The PDK used here is ASAP7 with modified .lib files: the timing, capacitance and power values were changed, while the .lef, .gds and wire RC files are unchanged. All results below are for the modified .lib, and differ from what the original PDK gives.

==> config.mk <==
export PLATFORM = asap7
export DESIGN_NAME = eq_cmp_arbiter
export DESIGN_NICKNAME = d
export VERILOG_FILES = /design/src/rtl/eq_cmp_arbiter_pkg.sv /design/src/rtl/eq_cmp_arbiter_cmp.sv /design/src/rtl/eq_cmp_arbiter.sv
export SDC_FILE = /design/constraint.sdc
export NUM_CORES = 1
export LEC_CHECK = 0
export ABC_AREA = 1
export BUFFER_PORTS_ARGS = -buffer_cell BUFx4_ASAP7_75t_R
export CORE_MARGIN = 0.75
export CORE_UTILIZATION = 40
export CORNER = TC
export DETAILED_ROUTE_END_ITERATION = 8
export SYNTH_ARGS = -nofsm -noshare
export SYNTH_HDL_FRONTEND = slang
export SYNTH_HIERARCHICAL = 1
export SYNTH_MINIMUM_KEEP_SIZE = 0
export SYNTH_SLANG_ARGS = --single-unit
export TC_NLDM_LIB_FILES = /design/modified/asap7sc7p5t_AO_RVT_TT_nldm_211120.lib /design/modified/asap7sc7p5t_INVBUF_RVT_TT_nldm_220122.lib /design/modified/asap7sc7p5t_OA_RVT_TT_nldm_211120.lib /design/modified/asap7sc7p5t_SIMPLE_RVT_TT_nldm_211120.lib /design/modified/asap7sc7p5t_SEQ_RVT_TT_nldm_220123.lib
export TNS_END_PERCENT = 20
==> constraint.sdc <==
# times in ps, capacitances in fF
create_clock -name clk -period 530 [get_ports clk]
set_clock_uncertainty 15 [all_clocks]
set_input_delay 159 -clock clk [delete_from_list [all_inputs] [get_ports clk]]
set_output_delay 159 -clock clk [all_outputs]
set_load 1 [all_outputs]
==> src/rtl/eq_cmp_arbiter_pkg.sv <==
// Shared definitions for the round-robin equality-compare arbiter.
package eq_cmp_arbiter_pkg;

    typedef enum logic {
        IDLE = 1'b0,
        RESP = 1'b1
    } state_e;

    localparam int EQ_COUNT_MAX  = 255;
    localparam int DEFAULT_N_REQ = 4;
    localparam int DEFAULT_W     = 4;

endpackage

==> src/rtl/eq_cmp_arbiter_cmp.sv <==
// Shared equality comparator; the only compare logic in the arbiter.
module equality_comparator_4bit #(
    parameter int W = 4
) (
    input  logic [W-1:0] A,
    input  logic [W-1:0] B,
    output logic         equal
);

    assign equal = (A == B);

endmodule

==> src/rtl/eq_cmp_arbiter.sv <==
// N_REQ requesters share one equality comparator through a round-robin grant;
// one registered result is offered per cycle on a valid/ready response port.
module eq_cmp_arbiter
    import eq_cmp_arbiter_pkg::*;
#(
    parameter int N_REQ = DEFAULT_N_REQ,
    parameter int W     = DEFAULT_W
) (
    input  logic                     clk,
    input  logic                     rst_n,
    input  logic [N_REQ-1:0]         req_valid,
    input  logic [N_REQ*W-1:0]       req_a,
    input  logic [N_REQ*W-1:0]       req_b,
    output logic [N_REQ-1:0]         req_ready,
    output logic                     rsp_valid,
    input  logic                     rsp_ready,
    output logic [$clog2(N_REQ)-1:0] rsp_id,
    output logic                     rsp_equal,
    output logic [7:0]               eq_count,
    output state_e                   dbg_state
);

    // Handshakes: a transfer happens on a rising edge where valid and ready are
    // both high; valid and payload are held by the source until that edge.

    localparam int IDW = $clog2(N_REQ);
    localparam logic [IDW-1:0] LAST_IDX = IDW'(N_REQ - 1);

    state_e         state_q, state_d;
    logic [IDW-1:0] ptr_q, ptr_d;
    logic [IDW-1:0] id_q, id_d;
    logic [W-1:0]   a_q, a_d;
    logic [W-1:0]   b_q, b_d;
    logic [7:0]     eq_count_q, eq_count_d;

    logic           sel_found;
    logic [IDW-1:0] sel_idx;
    logic [W-1:0]   sel_a;
    logic [W-1:0]   sel_b;
    logic           accept;
    logic           cmp_equal;
    logic           deliver;
    int             j;

    // First valid requester at or above ptr, wrapping around.
    always_comb begin
        sel_found = 1'b0;
        sel_idx   = '0;
        sel_a     = '0;
        sel_b     = '0;
        j         = 0;
        for (int k = 0; k < N_REQ; k++) begin
            j = int'(ptr_q) + k;
            if (j >= N_REQ) begin
                j = j - N_REQ;
            end
            if (!sel_found && req_valid[j]) begin
                sel_found = 1'b1;
                sel_idx   = IDW'(j);
                sel_a     = req_a[j*W +: W];
                sel_b     = req_b[j*W +: W];
            end
        end
    end

    assign accept = sel_found && ((state_q == IDLE) || rsp_ready);

    always_comb begin
        req_ready = '0;
        for (int i = 0; i < N_REQ; i++) begin
            if (accept && (sel_idx == IDW'(i))) begin
                req_ready[i] = 1'b1;
            end
        end
    end

    equality_comparator_4bit #(
        .W (W)
    ) u_cmp (
        .A     (a_q),
        .B     (b_q),
        .equal (cmp_equal)
    );

    // Operand registers reset to zero, which compare equal; gate with valid.
    assign rsp_valid = (state_q == RESP);
    assign rsp_equal = rsp_valid && cmp_equal;
    assign rsp_id    = id_q;
    assign eq_count  = eq_count_q;
    assign dbg_state = state_q;
    assign deliver   = rsp_valid && rsp_ready && rsp_equal;

    always_comb begin
        state_d    = state_q;
        ptr_d      = ptr_q;
        id_d       = id_q;
        a_d        = a_q;
        b_d        = b_q;
        eq_count_d = eq_count_q;
        if (accept) begin
            state_d = RESP;
            id_d    = sel_idx;
            a_d     = sel_a;
            b_d     = sel_b;
            ptr_d   = (sel_idx == LAST_IDX) ? '0 : sel_idx + 1'b1;
        end else if ((state_q == RESP) && rsp_ready) begin
            state_d = IDLE;
        end
        if (deliver && (eq_count_q != 8'(EQ_COUNT_MAX))) begin
            eq_count_d = eq_count_q + 8'd1;
        end
    end

    always_ff @(posedge clk or negedge rst_n) begin
        if (!rst_n) begin
            state_q    <= IDLE;
            ptr_q      <= '0;
            id_q       <= '0;
            a_q        <= '0;
            b_q        <= '0;
            eq_count_q <= '0;
        end else begin
            state_q    <= state_d;
            ptr_q      <= ptr_d;
            id_q       <= id_d;
            a_q        <= a_d;
            b_q        <= b_d;
            eq_count_q <= eq_count_d;
        end
    end

endmodule

==> asap7_excerpts/config.mk <==
# Excerpt of asap7/config.mk
# A value set with ?= is a default, which the design's own settings replace.
export DONT_USE_CELLS          = *x1p*_ASAP7* *xp*_ASAP7*
export DONT_USE_CELLS          += SDF* ICG*
export IO_PLACER_H             ?= M4
export IO_PLACER_V             ?= M5
export MIN_ROUTING_LAYER       ?= M2
export MIN_CLK_ROUTING_LAYER   ?= M4
export MAX_ROUTING_LAYER       ?= M7
==> asap7_excerpts/tech.lef <==
# Excerpt of asap7/lef/asap7_tech_1x_201209.lef
LAYER M2
  TYPE ROUTING ;
  DIRECTION HORIZONTAL ;
  WIDTH 0.018 ;
  PITCH 0.045 0.036 ;
END M2
LAYER M3
  TYPE ROUTING ;
  DIRECTION VERTICAL ;
  PITCH 0.036 ;
  WIDTH 0.018 ;
END M3
LAYER M4
  TYPE ROUTING ;
  DIRECTION HORIZONTAL ;
  PITCH 0.048 ;
  WIDTH 0.024 ;
END M4
LAYER M5
  TYPE ROUTING ;
  DIRECTION VERTICAL ;
  PITCH 0.048 ;
  WIDTH 0.024 ;
END M5
LAYER M6
  TYPE ROUTING ;
  DIRECTION HORIZONTAL ;
  PITCH 0.064 ;
  WIDTH 0.032 ;
END M6
LAYER M7
  TYPE ROUTING ;
  DIRECTION VERTICAL ;
  PITCH 0.064 ;
  WIDTH 0.032 ;
  TYPE ROUTING ;
  DIRECTION VERTICAL ;
END M7
# Excerpt of asap7/lef/asap7sc7p5t_28_R_1x_220121a.lef
SITE asap7sc7p5t
  CLASS CORE ;
  SIZE 0.054 BY 0.270 ;
END asap7sc7p5t
==> asap7_excerpts/setRC.tcl <==
# Excerpt of asap7/setRC.tcl
# Resistance in kohm and capacitance in fF, per um of wire. Final timing uses extracted values instead.
set_layer_rc -layer M2 -resistance 4.62311E-02 -capacitance 1.84542E-01
set_layer_rc -layer M3 -resistance 3.63251E-02 -capacitance 1.53955E-01
set_layer_rc -layer M4 -resistance 2.03083E-02 -capacitance 1.89434E-01
set_layer_rc -layer M5 -resistance 1.93005E-02 -capacitance 1.71593E-01
set_layer_rc -layer M6 -resistance 1.18619E-02 -capacitance 1.76146E-01
set_layer_rc -layer M7 -resistance 1.25311E-02 -capacitance 1.47030E-01
set_wire_rc -signal -resistance 3.23151E-02 -capacitance 1.73323E-01
set_wire_rc -clock -resistance 5.13971E-02 -capacitance 1.44549E-01
==> asap7_excerpts/modified/cells.lib <==
/* modified .lib (not the original values) */
/* An excerpt, not the whole library; the values are the modified ones that the flow read. Cells:
   for some kinds of gate, the type with the most total area after synthesis (run 1). Some cells of
   the worst setup path after synthesis (run 1) are included. Delay tables are given for some arcs
   of that path, cut to the rows and columns near its slews and loads. Further tables are examples,
   with their first few index points only. Units and nominal conditions, the same in each file, are
   given once. Other cells, attributes and tables are omitted. */
/* /design/modified/asap7sc7p5t_AO_RVT_TT_nldm_211120.lib (modified) */
library (asap7sc7p5t_AO_RVT_TT_nldm_211120) {
  delay_model : table_lookup;
  capacitive_load_unit (1,ff);
  leakage_power_unit : "1pW";
  time_unit : "1ps";
  voltage_unit : "1V";
  nom_voltage : 0.7;
  lu_table_template (delay_template_7x7_x1) {
    variable_1 : input_net_transition;
    variable_2 : total_output_net_capacitance;
  }
  power_lut_template (power_template_7x7_x1) {
    variable_1 : input_transition_time;
    variable_2 : total_output_net_capacitance;
  }
  cell (AO21x1_ASAP7_75t_R) {
    area : 0.08748;
    leakage_power () {
      value : 64.3065;
    }
    pin (Y) {
      direction : output;
      function : "(A1 * A2) + (B)";
      timing () {
        related_pin : "A1";
        timing_sense : positive_unate;
        timing_type : combinational;
        cell_rise (delay_template_7x7_x1) {
          index_1 ("5, 10");
          index_2 ("0.72, 1.44, 2.88");
          values ( \
            "19.1845, 22.9499, 29.7921", \
            "20.4592, 24.2228, 31.0587" \
          );
        }
      }
      internal_power () {
        related_pin : "B";
        when : "(!A1 * !A2)";
        rise_power (power_template_7x7_x1) {
          index_1 ("5, 10");
          index_2 ("0.72, 1.44, 2.88");
          values ( \
            "0.082879, 0.0862033, 0.0889249", \
            "0.0794678, 0.0826043, 0.085426" \
          );
        }
      }
    }
    pin (A1) {
      direction : input;
      capacitance : 0.650549;
    }
    pin (A2) {
      direction : input;
      capacitance : 0.666923;
    }
    pin (B) {
      direction : input;
      capacitance : 0.667762;
    }
  }
}
/* /design/modified/asap7sc7p5t_INVBUF_RVT_TT_nldm_220122.lib (modified) */
library (asap7sc7p5t_INVBUF_RVT_TT_nldm_211120) {
  lu_table_template (delay_template_7x7_x1) {
    variable_1 : input_net_transition;
    variable_2 : total_output_net_capacitance;
  }
  cell (BUFx12f_ASAP7_75t_R) {
    area : 0.26244;
    pin (Y) {
      direction : output;
      function : "A";
      timing () {
        related_pin : "A";
        timing_sense : positive_unate;
        timing_type : combinational;
        cell_rise (delay_template_7x7_x1) {
          index_1 ("10, 20");
          index_2 ("5.76, 11.52");
          values ( \
            "16.961, 19.547", \
            "20.194, 22.7676" \
          );
        }
      }
    }
    pin (A) {
      direction : input;
      capacitance : 2.41317;
    }
  }
  cell (BUFx2_ASAP7_75t_R) {
    area : 0.0729;
    leakage_power () {
      value : 81.8556;
    }
    pin (Y) {
      direction : output;
      function : "A";
    }
    pin (A) {
      direction : input;
      capacitance : 0.550307;
    }
  }
  cell (INVx1_ASAP7_75t_R) {
    area : 0.04374;
    leakage_power () {
      value : 29.1605;
    }
    pin (Y) {
      direction : output;
      function : "!A";
    }
    pin (A) {
      direction : input;
      capacitance : 0.725316;
    }
  }
  cell (INVx3_ASAP7_75t_R) {
    area : 0.0729;
    pin (Y) {
      direction : output;
      function : "!A";
      timing () {
        related_pin : "A";
        timing_sense : negative_unate;
        timing_type : combinational;
        cell_rise (delay_template_7x7_x1) {
          index_1 ("20, 40");
          index_2 ("1.44, 2.88, 5.76, 11.52");
          values ( \
            "8.57687, 11.0996, 15.04, 21.723", \
            "11.4146, 15.0326, 20.4199, 28.4251" \
          );
        }
      }
    }
    pin (A) {
      direction : input;
      capacitance : 2.06723;
    }
  }
}
/* /design/modified/asap7sc7p5t_OA_RVT_TT_nldm_211120.lib (modified) */
library (asap7sc7p5t_OA_RVT_TT_nldm_211120) {
  lu_table_template (delay_template_7x7_x1) {
    variable_1 : input_net_transition;
    variable_2 : total_output_net_capacitance;
  }
  cell (OA21x2_ASAP7_75t_R) {
    area : 0.10206;
    leakage_power () {
      value : 87.1328;
    }
    pin (Y) {
      direction : output;
      function : "(A1 * B) + (A2 * B)";
      timing () {
        related_pin : "A1";
        timing_sense : positive_unate;
        timing_type : combinational;
        cell_rise (delay_template_7x7_x1) {
          index_1 ("5, 10, 20");
          index_2 ("1.44, 2.88");
          values ( \
            "25.6626, 30.1495", \
            "27.513, 31.9968", \
            "31.5404, 35.9562" \
          );
        }
      }
    }
    pin (A1) {
      direction : input;
      capacitance : 0.726636;
    }
    pin (A2) {
      direction : input;
      capacitance : 0.766207;
    }
    pin (B) {
      direction : input;
      capacitance : 0.750177;
    }
  }
}
/* /design/modified/asap7sc7p5t_SIMPLE_RVT_TT_nldm_211120.lib (modified) */
library (asap7sc7p5t_SIMPLE_RVT_TT_nldm_211120) {
  lu_table_template (delay_template_7x7_x1) {
    variable_1 : input_net_transition;
    variable_2 : total_output_net_capacitance;
  }
  power_lut_template (power_template_7x7_x1) {
    variable_1 : input_transition_time;
    variable_2 : total_output_net_capacitance;
  }
  cell (AND2x2_ASAP7_75t_R) {
    area : 0.08748;
    pin (Y) {
      direction : output;
      function : "(A * B)";
      timing () {
        related_pin : "B";
        timing_sense : positive_unate;
        timing_type : combinational;
        cell_fall (delay_template_7x7_x1) {
          index_1 ("5, 10, 20");
          index_2 ("1.44, 2.88");
          values ( \
            "16.7267, 19.4498", \
            "18.2142, 20.9524", \
            "21.4478, 24.1682" \
          );
        }
      }
    }
    pin (A) {
      direction : input;
      capacitance : 0.589658;
    }
    pin (B) {
      direction : input;
      capacitance : 0.642113;
    }
  }
  cell (AND3x1_ASAP7_75t_R) {
    area : 0.08748;
    leakage_power () {
      value : 79.6004;
    }
    pin (Y) {
      direction : output;
      function : "(A * B * C)";
    }
    pin (A) {
      direction : input;
      capacitance : 0.719501;
    }
    pin (B) {
      direction : input;
      capacitance : 0.674678;
    }
    pin (C) {
      direction : input;
      capacitance : 0.673794;
    }
  }
  cell (NAND2x1_ASAP7_75t_R) {
    area : 0.08748;
    leakage_power () {
      value : 42.8807;
    }
    pin (Y) {
      direction : output;
      function : "(!A) + (!B)";
      timing () {
        related_pin : "A";
        timing_sense : negative_unate;
        timing_type : combinational;
        cell_rise (delay_template_7x7_x1) {
          index_1 ("5, 10, 20");
          index_2 ("0.72, 1.44");
          values ( \
            "12.7638, 16.4098", \
            "14.8738, 18.6394", \
            "19.3734, 23.068" \
          );
        }
      }
    }
    pin (A) {
      direction : input;
      capacitance : 1.26743;
    }
    pin (B) {
      direction : input;
      capacitance : 1.26762;
    }
  }
  cell (NOR2x1_ASAP7_75t_R) {
    area : 0.08748;
    leakage_power () {
      value : 73.8565;
    }
    pin (Y) {
      direction : output;
      function : "(!A * !B)";
      timing () {
        related_pin : "B";
        timing_sense : negative_unate;
        timing_type : combinational;
        cell_fall (delay_template_7x7_x1) {
          index_1 ("20, 40");
          index_2 ("1.44, 2.88");
          values ( \
            "11.5706, 15.4963", \
            "15.268, 20.4394" \
          );
        }
      }
      internal_power () {
        related_pin : "B";
        rise_power (power_template_7x7_x1) {
          index_1 ("5, 10, 20");
          index_2 ("0.72, 1.44, 2.88");
          values ( \
            "0.200711, 0.204645, 0.207471", \
            "0.194348, 0.200401, 0.20208", \
            "0.189979, 0.193204, 0.196787" \
          );
        }
      }
    }
    pin (A) {
      direction : input;
      capacitance : 0.881197;
    }
    pin (B) {
      direction : input;
      capacitance : 0.895118;
    }
  }
  cell (OR2x2_ASAP7_75t_R) {
    area : 0.08748;
    leakage_power () {
      value : 141.175;
    }
    pin (Y) {
      direction : output;
      function : "(A) + (B)";
      timing () {
        related_pin : "A";
        timing_sense : positive_unate;
        timing_type : combinational;
        cell_rise (delay_template_7x7_x1) {
          index_1 ("5, 10, 20");
          index_2 ("1.44, 2.88, 5.76");
          values ( \
            "13.4569, 15.9106, 20.3001", \
            "14.74, 17.2053, 21.5968", \
            "17.1891, 19.6227, 24.0124" \
          );
        }
      }
    }
    pin (A) {
      direction : input;
      capacitance : 0.592859;
    }
    pin (B) {
      direction : input;
      capacitance : 0.609294;
    }
  }
  cell (TIEHIx1_ASAP7_75t_R) {
    area : 0.04374;
    leakage_power () {
      value : 0.745308;
    }
    pin (H) {
      direction : output;
      function : "1";
    }
  }
  cell (XOR2x2_ASAP7_75t_R) {
    area : 0.16038;
    leakage_power () {
      value : 126.826;
    }
    pin (Y) {
      direction : output;
      function : "(A * !B) + (!A * B)";
      timing () {
        related_pin : "A";
        timing_sense : positive_unate;
        timing_type : combinational;
        when : "!B";
        cell_rise (delay_template_7x7_x1) {
          index_1 ("5, 10, 20");
          index_2 ("1.44, 2.88");
          values ( \
            "18.3659, 21.4806", \
            "19.3276, 22.4403", \
            "21.111, 24.2091" \
          );
        }
      }
    }
    pin (A) {
      direction : input;
      capacitance : 1.11421;
    }
    pin (B) {
      direction : input;
      capacitance : 1.17616;
    }
  }
}
/* /design/modified/asap7sc7p5t_SEQ_RVT_TT_nldm_220123.lib (modified) */
library (asap7sc7p5t_SEQ_RVT_TT_nldm_220123) {
  lu_table_template (delay_template_7x7) {
    variable_1 : input_net_transition;
    variable_2 : total_output_net_capacitance;
  }
  power_lut_template (passive_power_template_7x1) {
    variable_1 : input_transition_time;
  }
  cell (DFFASRHQNx1_ASAP7_75t_R) {
    area : 0.37908;
    leakage_power () {
      value : 282.784;
    }
    pin (QN) {
      direction : output;
      function : "IQN";
      timing () {
        related_pin : "CLK";
        timing_sense : non_unate;
        timing_type : rising_edge;
        cell_rise (delay_template_7x7) {
          index_1 ("5, 10");
          index_2 ("0.72, 1.44, 2.88");
          values ( \
            "51.7989, 57.0373, 65.6516", \
            "53.5408, 58.7776, 67.3977" \
          );
        }
      }
    }
    pin (CLK) {
      direction : input;
      capacitance : 0.513818;
      internal_power () {
        when : "(!D * !RESETN * !SETN * !QN)";
        rise_power (passive_power_template_7x1) {
          index_1 ("5, 10, 20");
          values ( \
            "0.232302, 0.229774, 0.225528" \
          );
        }
      }
    }
    pin (D) {
      direction : input;
      capacitance : 0.623464;
    }
    pin (RESETN) {
      direction : input;
      capacitance : 0.821167;
    }
    pin (SETN) {
      direction : input;
      capacitance : 1.19819;
    }
    ff (IQN,IQNN) {
      clear : "!SETN";
      clocked_on : "CLK";
      next_state : "!D";
      preset : "!RESETN";
    }
  }
}
The following results are with the modified .lib, not the original.
## Cells and area after synthesis (run 1), for the excerpt's cell types

Cells by type:

| cell type | number | area (um2) |
|---|---|---|
| NOR2x1 | 129 | 11.285 |
| DFFASRHQNx1 | 21 | 7.961 |
| AO21x1 | 32 | 2.799 |
| INVx1 | 51 | 2.231 |
| NAND2x1 | 21 | 1.837 |
| AND3x1 | 14 | 1.225 |
| XOR2x2 | 7 | 1.123 |
| AND2x2 | 12 | 1.050 |
| OR2x2 | 12 | 1.050 |
| BUFx2 | 11 | 0.802 |
| BUFx12f | 3 | 0.787 |
| OA21x2 | 5 | 0.510 |
| INVx3 | 1 | 0.073 |
| TIEHIx1 | 1 | 0.044 |
| types not in the excerpt (15) | 69 | 9.215 |
| all cells | 389 | 41.990 |

## Worst setup path after synthesis (run 1), arc by arc

OpenSTA, ideal clock, no wires.

- Kind: input-to-output
- Input arrival: 159.0 ps

Arcs:

| cell type | timing arc | edge in and out | slew at the input (ps) | fanout | output load (fF) | arc delay (ps) |
|---|---|---|---|---|---|---|
| AND2x2 | B -> Y | fall -> fall | 0.0 | 1 | 0.89 | 14.2 |
| NOR2x1 | B -> Y | fall -> rise | 7.3 | 2 | 2.70 | 13.1 |
| NOR2x1 | B -> Y | rise -> fall | 21.5 | 2 | 2.42 | 14.6 |
| NOR2x2 | A -> Y | fall -> rise | 20.2 | 3 | 2.56 | 12.4 |
| AND3x1 | B -> Y | rise -> rise | 14.3 | 1 | 1.80 | 26.8 |
| NOR2x2 | B -> Y | rise -> fall | 19.3 | 4 | 5.99 | 15.7 |
| INVx3 | A -> Y | fall -> rise | 21.3 | 3 | 4.49 | 13.6 |
| BUFx12f | A -> Y | rise -> rise | 16.1 | 10 | 10.51 | 21.1 |
| NOR2x1 | A -> Y | rise -> fall | 13.3 | 2 | 1.31 | 10.6 |
| AND2x2 | B -> Y | fall -> fall | 12.3 | 1 | 1.00 | 18.1 |

- Arrival: 319.2 ps
- Required time: 356.0 ps
- Path slack: 36.8 ps

The following results are with the modified .lib, not the original.
==> results of run 1 <==
-- cell families after synthesis --
kind of cell              count (synthesis)
buffers and inverters                    75
xor gates and xnor gates                 11
DFF                                      21
other                                     1
and+or+nand+nor                         218
AOI/OAI and AO/OA                        63
-- final cells by class --
class	instances	area, sq um
timing repair buffer	74	7.275
clock buffer	4	0.2916
tap	74	2.158
inverter	57	2.683
fill	582	51.28
tie	21	0.9185
sequential	21	7.961
multi-input combinational	292	29.39
-- power by group --
group / internal, mW / switching [mW]
clock: 0.00657 / 0.0148
sequential: 0.0582 / 0.0110
combinational: 0.215 / 0.342
total: 0.280 / 0.368
-- worst max-delay path by stage --
| stage | startpoint | endpoint | slack, ps |
|---|---|---|---|
| CTS | ptr_q[1] | req_ready[1] | 0.09 |
| finish | req_valid[3] | req_ready[3] | 7 |
| floorplan | req_valid[3] | req_ready[3] | 37 |
| global route | req_valid[3] | req_ready[3] | 0.006 |
| detailed placement | req_valid[2] | req_ready[3] | 4 |
| global placement | req_valid[2] | req_ready[3] | 8 |
-- registers in the layout, indices dropped and copies added (netlist names) --
register,cells
a_q,4
b_q,4
dbg_state,1
eq_count,8
ptr_q,2
rsp_id,2
-- Yosys cell counts, types with 2 or more instances --
cell type / instances
INVx2: 3
XOR2x2: 7
OA21x2: 5
DFFASRHQNx1: 21
BUFx2: 11
XOR2x1: 3
AND3x1: 14
AND2x2: 12
AO21x2: 2
NAND2x1: 21
BUFx3: 3
OR2x2: 12
INVx1: 51
INVx4: 2
NOR2x1: 129
OAI21x1: 3
BUFx12f: 3
AO21x1: 32
AOI211x1: 3
OR3x1: 2
AOI21x1: 18
NOR3x1: 16
NOR2x2: 10
-- routing by layer --
layer	wire, microns	global-route usage
M7	0	0
M6	0	0
M5	12	0.01122
M4	44	0.01404
M3	329	0.1321
M2	324	0.1651
-- repair_timing --
action | in CTS | in global routing
setup endpoints to repair | 0 | 4
setup buffers | 0 | 3
gates resized for setup | 0 | 3
==> impl_results.md, run 1 <==
- PnR Total Power: 0.6482 mW
- Hold depth: 1
- DRC: 0
- Routed WL per cell: 1.308 microns
- Simple-gate share of the synthesized area: 0.5010
- DRT antenna net count: 0
- Slowest CP cell: AND3x1
- Largest family of logic cells by synthesized area: simple AND/OR/NAND/NOR gates
- Non-Filler Instances: 543
- Nets: 509
- Compound-gate portion of the synthesized area: 0.1545
- Grt ovf: 0
- Peak VDD IR: 6029 uV
- CP Class: in -> out
- Worst Tran Pin Value: 148.7 ps
- Buf/Inv on CP: 3
- Largest net degree at the start of global routing: 43
- CP endpoint kind: output pin
- Register area share after synthesis: 0.1896
- Synth area leader: NOR2x1
- CP startpoint kind: primary input
- Synth warn: 33
- Hold_sp: rsp_id[0]
- Starting Density: 0.4118
- Status: completed
- Detailed Route Iter0 Violations: 6
- XOR/XNOR share of the synthesized area: 0.04306
- Core ar.: 102.0 sq um
- Max-slew violations: 0
- Post-synth top flop: DFFASRHQNx1
- Commonest non-fill, non-tap cell in the layout: NOR2x1
- CTS H-tree lvls: 1
- Crit path time final: 523.5 ps
- Top cells by area, synth: NOR2x1 27%, DFFASRHQNx1 19%, AO21x1 6.7%
- Pleak: 26.07 nW
- Register bit total from synthesis: 21
- Fin. Hold Viols: 0
- Cell Chain, Critical Path: BUFx4 -> AND2x2 -> NOR2x1 -> NOR2x1 -> NOR2x2 -> AND3x1 -> NOR2x2 -> INVx3 -> NOR2x2 -> AND2x2 -> BUFx4
- Unrepaired setup endpoints after global routing: no
- GRT Resource Usage Total: 0.06624
- CP required: 356 ps
- Setup violations, final: 0
- Synth Instances: 389
- Area Growth Syn to Fin: 20.70%
- Share of cells above drive strength 1: 0.2900
- WHS Endpoint: rsp_id[0]
- Row Count: 37
- Yosys top cell area share: 0.2688
- Placed Cells: 536
- Vias per cell: 5.409
- Drt total wl: 710 microns
- Hold_buf cts: 0
- Cell area after synthesis: 41.99 sq um
- Drt pass-1 iters: 2
- Total I/O pin count: 56
- Clock sink total: 21
- Area of the die: 137.9 sq um
- HP Class: reg -> reg
- First-pass GRT wire length: 1.246 mm
- Via count: 2,937
- Clk Latency, worst-skew pair: 48 ps
- Number of global-route vias before repair: 2,950
- Top delay family on crit path: simple AND/OR/NAND/NOR gates
- Diode count: 0
- Post-route cell area: 50.68 sq um
- Clock Path Buffers: 2
- MaxCap Viol Count: 0
- Async SR Flop Fraction: 1.000
- Adder-Cell Fraction of Synth Area: 0
- Worst reg2reg startpoint: ptr_q[0]
- Commonest non-fill, non-tap cells in the layout: 128 x NOR2x1, 55 x BUFx4, 50 x INVx1
- Min Hold Slack: 44.39 ps
- Top cell by count, worst path: NOR2x2
- Die Span Y: 11.75 microns
- CP Max Fanout: 5
- Clock transition at path regs: 38 ps
- Syn Area/Cell: 0.1079 sq um
- Setup tns final: 0 ps
- Max Clk Rate: 1910 MHz
- I/O Buffers: 55
- Detail Placement HPWL: 617.2 microns
- Clock buffer count from CTS: 3
- Clock root buffer: BUFx2
- Crit path depth: 11
- CP max stage delay: 26 ps
- Netlist cell types: 29
- R2r endpoint: b_q[2]
- RD Place Congestion: 0.5082
- Reg2Reg Setup Slack: 174 ps
- Power Dens Cells: 12,790 mW/mm^2
- Fin util: 0.4971
- Worst Path Arrival: 349 ps
- Placement Cell Area: 50.04 sq um
- Cells on worst reg2reg path: 9
- CTS tree: built
- Setup WS post-layout: 6.540 ps
- Die width: 11.75 microns
- Pre-CTS setup slack: 3.996 ps
- Worst rel slew slack: 0.5352
- Period utilisation layout: 0.9877
(Power assumes the default switching activity.)
==> inputs of run 2 (changes only) <==
--- a/config.mk
+++ b/config.mk
@@ -8,7 +8,7 @@
 export ABC_AREA = 1
 export BUFFER_PORTS_ARGS = -buffer_cell BUFx4_ASAP7_75t_R
 export CORE_MARGIN = 0.75
-export CORE_UTILIZATION = 40
+export CORE_UTILIZATION = 35
 export CORNER = TC
 export DETAILED_ROUTE_END_ITERATION = 8
 export SYNTH_ARGS = -nofsm -noshare
The following results are with the modified .lib, not the original.
==> run 2 against run 1 <==
Net effect:
- sequential share of layout area about the same
- highest routed layer unchanged
- clock power up 14%
- non-clock buffer count down 2
- utilization down 6.6 points
- fmax about the same
- final cell count up 0.74%
- clock-buffer cell count down 1
- critical endpoint unchanged
- total power about the same
==> impl_results.md, run 2 (synthesis results as in run 1) <==
- CP endpoint kind: output pin (unchanged)
- Hold depth: 1 (unchanged)
- Cell Chain, Critical Path: BUFx4 -> INVx1 -> NOR2x1 -> NOR2x1 -> NOR2x1 -> NOR2x2 -> AND3x1 -> NOR2x2 -> INVx3 -> NOR2x1 -> AND2x2 -> BUFx4 (was BUFx4 -> AND2x2 -> NOR2x1 -> NOR2x1 -> NOR2x2 -> AND3x1 -> NOR2x2 -> INVx3 -> NOR2x2 -> AND2x2 -> BUFx4)
- Worst Path Arrival: 350 ps (was 349 ps)
- Area Growth Syn to Fin: 20.80% (was 20.70%)
- Clock root buffer: BUFx4 (was BUFx2)
- Top delay family on crit path: simple AND/OR/NAND/NOR gates (unchanged)
- Drt pass-1 iters: 2 (unchanged)
- Clk Latency, worst-skew pair: 53 ps (was 48 ps)
- Max reg flops: 8 (unchanged)
- Grt ovf: 0 (unchanged)
- CP max stage delay: 27 ps (was 26 ps)
- Fin util: 0.4306 (was 0.4971)
- Detail Placement HPWL: 621.5 microns (was 617.2 microns)
- M4 WL post-DR: 49 microns (was 44 microns)
- Commonest non-fill, non-tap cell in the layout: NOR2x1 (unchanged)
- Worst reg2reg startpoint: ptr_q[0] (unchanged)
- Starting Density: 0.3564 (was 0.4118)
- CP required: 356 ps (about the same)
- Post-cts gate resize count: 0 (unchanged)
- RD Place Congestion: 0.5098 (was 0.5082)
- Max-slew violations: 0 (unchanged)
- Row Count: 40 (was 37)
- Commonest non-fill, non-tap cells in the layout: 129 x NOR2x1, 58 x BUFx4, 51 x INVx1 (was 128 x NOR2x1, 55 x BUFx4, 50 x INVx1)
- CP startpoint kind: primary input (unchanged)
- Detailed Route Iter0 Violations: 33 (was 6)
- DRC: 0 (unchanged)
- GRT Resource Usage Total: 0.05857 (was 0.06624)
- Fillers: 657 (was 582)
- Power Dens Cells: 12,770 mW/mm^2 (was 12,790 mW/mm^2)
- First-pass GRT wire length: 1.235 mm (was 1.246 mm)
- M3 WL: 332 microns (was 329 microns)
- Share of cells above drive strength 1: 0.2827 (was 0.2900)
- Multi-input gate area: 29.34 sq um (was 29.39 sq um)
- Buf/Inv on CP: 4 (was 3)
- HP Class: reg -> reg (unchanged)
- Pleak: 26.01 nW (was 26.07 nW)
- Clock buffer count from CTS: 3 (unchanged)
- Clock Path Buffers: 2 (unchanged)
- Drt total wl: 706 microns (was 710 microns)
- Crit path time final: 523.9 ps (was 523.5 ps)
- Nets: 507 (was 509)
- Vias per cell: 5.466 (was 5.409)
- MaxCap Viol Count: 0 (unchanged)
- Period utilisation layout: 0.9886 (was 0.9877)
- Clock sink total: 21 (unchanged)
- Min Hold Slack: 47.21 ps (was 44.39 ps)
- Die width: 12.45 microns (was 11.75 microns)
- Max Clk Rate: 1909 MHz (was 1910 MHz)
- Cells on worst reg2reg path: 9 (unchanged)
- Unrepaired setup endpoints after global routing: yes (was no)
- Peak VDD IR: 5601 uV (was 6029 uV)
- CP Max Fanout: 5 (unchanged)
- Number of global-route vias before repair: 2,972 (was 2,950)
- Seq. cell area: 7.961 sq um (unchanged)
- DRT antenna net count: 0 (unchanged)
- Largest net degree at the start of global routing: 43 (unchanged)
- Die Span Y: 12.45 microns (was 11.75 microns)
- Hold_sp: rsp_id[0] (unchanged)
- Status: completed (unchanged)
- PnR Total Power: 0.6478 mW (was 0.6482 mW)
- CTS H-tree lvls: 1 (unchanged)
- Top cell by count, worst path: NOR2x1 (was NOR2x2)
- Worst Tran Pin Value: 143.9 ps (was 148.7 ps)
- Via count: 2,990 (was 2,937)
- CP Class: in -> out (unchanged)
- Total I/O pin count: 56 (unchanged)
- Slowest CP cell: AND3x1 (unchanged)
- Fin. Hold Viols: 0 (unchanged)
- Area of the die: 155.1 sq um (was 137.9 sq um)
- WL M2: 305 microns (was 324 microns)
- Diode count: 0 (unchanged)
- I/O Buffers: 55 (unchanged)
- Routed WL per cell: 1.291 microns (was 1.308 microns)
- Clock transition at path regs: 25 ps (was 38 ps)
- Worst rel slew slack: 0.5504 (was 0.5352)
- Worst setup path start: req_valid[2] (was req_valid[3])
- CTS tree: built (unchanged)
- Crit path depth: 12 (was 11)
- Setup violations, final: 0 (unchanged)
- Core ar.: 117.8 sq um (was 102.0 sq um)
==> run 2: cell types whose count changed in the layout (fill, tap and decap cells not counted), sizes merged <==
cell  before  now
INV       57   58
BUF       78   75
==> run 2: final timing paths <==
kind	endpoint	slack, ps
hold / removal	rsp_id[0]	47
hold reg to reg	rsp_id[0]	47
max in group asynchronous	a_q[1]	386
min in group asynchronous	b_q[0]	94
setup reg to reg	b_q[2]	182
setup / recovery	req_ready[3]	6
==> run 2: per-stage QoR <==
stage / instance area, sq um / worst slack (ps) / setup TNS [ps] / instances
final: 50.72 / 6.062 / 0 / 547
after CTS: 50.49 / 5.132 / 0 / 545
after global placement: 50.13 / 8.743 / 0 / 541
after floorplan: 42.87 / 36.78 / 0 / 409
after global routing: 50.72 / -2.231 / -2.231 / 547
after detailed placement: 50.13 / 5.265 / 0 / 541
==> run 2: per-layer routing <==
| layer | GRT usage | share of wire |
|---|---|---|
| M2 | 0.1425 | 0.43 |
| M3 | 0.1157 | 0.47 |
| M4 | 0.01527 | 0.069 |
| M7 | 0 | 0 |
| M5 | 0.01117 | 0.024 |
| M6 | 0 | 0 |
==> run 2: power by group <==
part	internal, mW	switching (mW)
clock network	0.00921	0.0153
registers	0.0584	0.00976
logic	0.214	0.342
==> run 2: timing repair <==
item | in CTS | in global routing
setup endpoints to repair | 0 | 2
hold buffers | 0 | 0
setup buffers | 0 | 2
==> run 2: layout make-up <==
class,count,share of cell area
clock inverters,1,0.001150
multi-input cells,292,0.5783
tie cells,21,0.01811
inverters,57,0.05231
well taps,80,0.04599
clock buffers,3,0.006036
repair buffers,72,0.1411
flip-flops and latches,21,0.1569
==> inputs of run 3 (changes only) <==
==> constraint.sdc (replaced) <==
# times in ps, capacitances in fF
create_clock -name clk -period 480 [get_ports clk]
set_clock_uncertainty 15 [all_clocks]
set_input_delay 144 -clock clk [delete_from_list [all_inputs] [get_ports clk]]
set_output_delay 144 -clock clk [all_outputs]
set_load 1 [all_outputs]
The following results are with the modified .lib, not the original.
==> run 3 against run 2 <==
Net effect:
- hold slack worse by 0.26 ps
- clock power up 12%
- clock-buffer cell count up 1
- combinational power up 24%
- sequential share of layout area down 1.0 points
- total power up 22%
- final cell count up 3.3%
- sequential power up 12%
- critical path depth unchanged
- utilization up 3.0 points
- largest power group unchanged
==> impl_results.md, run 3 (synthesis results as in run 1) <==
- Vias per cell: 5.398 (was 5.466)
- Max reg flops: 8 (unchanged)
- Detailed Route Iter0 Violations: 24 (was 33)
- Crit path time final: 478.3 ps
- Top delay family on crit path: buffers and inverters (was simple AND/OR/NAND/NOR gates)
- Commonest non-fill, non-tap cells in the layout: 113 x NOR2x1, 52 x BUFx4, 49 x INVx1 (was 129 x NOR2x1, 58 x BUFx4, 51 x INVx1)
- Power Dens Cells: 14,570 mW/mm^2 (was 12,770 mW/mm^2)
- Diode count: 0 (unchanged)
- Non-Filler Instances: 565 (was 547)
- Detail Placement HPWL: 631.7 microns (was 621.5 microns)
- Placement Cell Area: 50.91 sq um (was 50.13 sq um)
- CP endpoint kind: output pin (unchanged)
- Starting Density: 0.3564 (unchanged)
- WL M2: 327 microns (was 305 microns)
- Clock transition at path regs: 23 ps (was 25 ps)
- Number of global-route vias before repair: 3,057 (was 2,972)
- Clock sink total: 21 (unchanged)
- Clock buffer count from CTS: 3 (unchanged)
- Slowest CP cell: DFFASRHQNx1 (was AND3x1)
- Drt total wl: 735 microns (was 706 microns)
- Status: completed (unchanged)
- MaxCap Viol Count: 0 (unchanged)
- Max-slew violations: 0 (unchanged)
- Buf/Inv on CP: 5 (was 4)
- Routed WL per cell: 1.301 microns (was 1.291 microns)
- Pre-CTS setup slack: -15.35 ps (was 5.265 ps)
- DRT antenna net count: 0 (unchanged)
- Die Span Y: 12.45 microns (unchanged)
- RD Place Congestion: 0.5143 (was 0.5098)
- Largest net degree at the start of global routing: 43 (unchanged)
- Share of cells above drive strength 1: 0.3526 (was 0.2827)
- Period utilisation layout: 0.9966
- Cell Chain, Critical Path: BUFx6f -> BUFx6f -> NOR2x2 -> NOR2x1 -> NOR2x2 -> INVx2 -> OR2x2 -> BUFx6f -> NOR3x1 -> NOR3x1 -> NOR3x1 -> BUFx4f (was BUFx4 -> INVx1 -> NOR2x1 -> NOR2x1 -> NOR2x1 -> NOR2x2 -> AND3x1 -> NOR2x2 -> INVx3 -> NOR2x1 -> AND2x2 -> BUFx4)
- Fin util: 0.4603 (was 0.4306)
- Die width: 12.45 microns (unchanged)
- Total I/O pin count: 56 (unchanged)
- HP Class: reg -> reg (unchanged)
- Area Growth Syn to Fin: 29.13% (was 20.80%)
- Setup WS post-layout: 1.655 ps (was 6.062 ps)
- M4 WL post-DR: 38 microns (was 49 microns)
- Nets: 525 (was 507)
- Unrepaired setup endpoints after global routing: yes (unchanged)
- Pleak: 29.22 nW (was 26.01 nW)
- CTS H-tree lvls: 1 (unchanged)
- CP startpoint kind: flop (was primary input)
- Row Count: 40 (unchanged)
- Area of the die: 155.1 sq um (unchanged)
- Setup violations, final: 0 (unchanged)
- Clock Path Buffers: 2 (unchanged)
- Core ar.: 117.8 sq um (unchanged)
- CP Class: reg -> out (was in -> out)
- Worst Tran Pin Value: 137.5 ps (was 143.9 ps)
- Setup tns final: 0 ps (unchanged)
- I/O Buffers: 55 (unchanged)
- Placed Cells: 550 (was 541)
- Drt pass-1 iters: 2 (unchanged)
- Via count: 3,050 (was 2,990)
- Max Clk Rate: 2091 MHz
- Worst Path Arrival: 319 ps (was 350 ps)
- PnR Total Power: 0.7898 mW (was 0.6478 mW)
- Grt ovf: 0 (unchanged)
- Commonest non-fill, non-tap cell in the layout: NOR2x1 (unchanged)
- Worst rel slew slack: 0.5702 (was 0.5504)
- CTS tree: built (unchanged)
- Clk Latency, worst-skew pair: 53 ps (about the same)
- DRC: 0 (unchanged)
- CP required: 321 ps (was 356 ps)
- Min Hold Slack: 46.95 ps (was 47.21 ps)
- Post-route cell area: 54.22 sq um (was 50.72 sq um)
- GRT Resource Usage Total: 0.06079 (was 0.05857)
- First-pass GRT wire length: 1.275 mm (was 1.235 mm)
- M3 WL: 354 microns (was 332 microns)
- CP max stage delay: 71 ps (was 27 ps)
- Peak VDD IR: 7193 uV (was 5601 uV)
- CP Max Fanout: 5 (unchanged)
- Clock root buffer: BUFx4 (unchanged)
- Fin. Hold Viols: 0 (unchanged)
## run 3: cell count changes in the layout (fill, tap and decap cells not counted), sizes merged
cell,previous run,this run
BUF,75,94
INV,58,57
## run 3: cell type report
type | instances | area [sq um]
clock buffers | 4 | 0.3791
fillers | 634 | 63.58
inverters | 57 | 2.726
multi-input cells | 292 | 30.75
flip-flops and latches | 21 | 7.961
well taps | 80 | 2.333
tie cells | 21 | 0.9185
repair buffers | 90 | 9.156
## run 3: worst reg2reg max path: stages (launching register included)
cell and delay, ps:
DFFASRHQNx1 69, BUFx6f 28, BUFx6f 23, BUFx3 62, NOR2x1 36, AO21x1 36
NOR2x1 11, AO21x1 20, AND2x2 19, NOR2x1 9, AOI21x1 14
## run 3: metal layers
metal	global-route usage	vias up	share of wire
M1	-	1355	-
M2	0.1464	1574	0.44
M3	0.1258	99	0.48
M4	0.01132	22	0.052
M5	0.01035	0	0.019
M6	0	0	0
M7	0	-	0
## run 3: power by group
group	leakage [nW]	internal, mW	switching (mW)
Sequential	3.44	0.0645	0.0116
Combinational	25.5	0.280	0.406
Clock	0.256	0.0114	0.0160
## run 3: worst paths after layout
kind | start | end | slack [ps] | cells after the start
setup / recovery | ptr_q[0] | req_ready[1] | 2 | 12
hold / removal | rsp_id[0] | rsp_id[0] | 47 | 1
setup reg to reg | ptr_q[0] | b_q[2] | 121 | 10
hold reg to reg | rsp_id[0] | rsp_id[0] | 47 | 1
max in group asynchronous | rst_n | a_q[0] | 350 | 1
min in group asynchronous | rst_n | b_q[2] | 79 | 1
## run 3: timing repair
| item | CTS | global route |
|---|---|---|
| pin swaps | 13 | 24 |
| endpoints found under the setup margin | 4 | 4 |
| gates resized for setup | 22 | 20 |
| setup buffers | 4 | 6 |
| cloned | 0 | 1 |
| hold buffers | 0 | 0 |
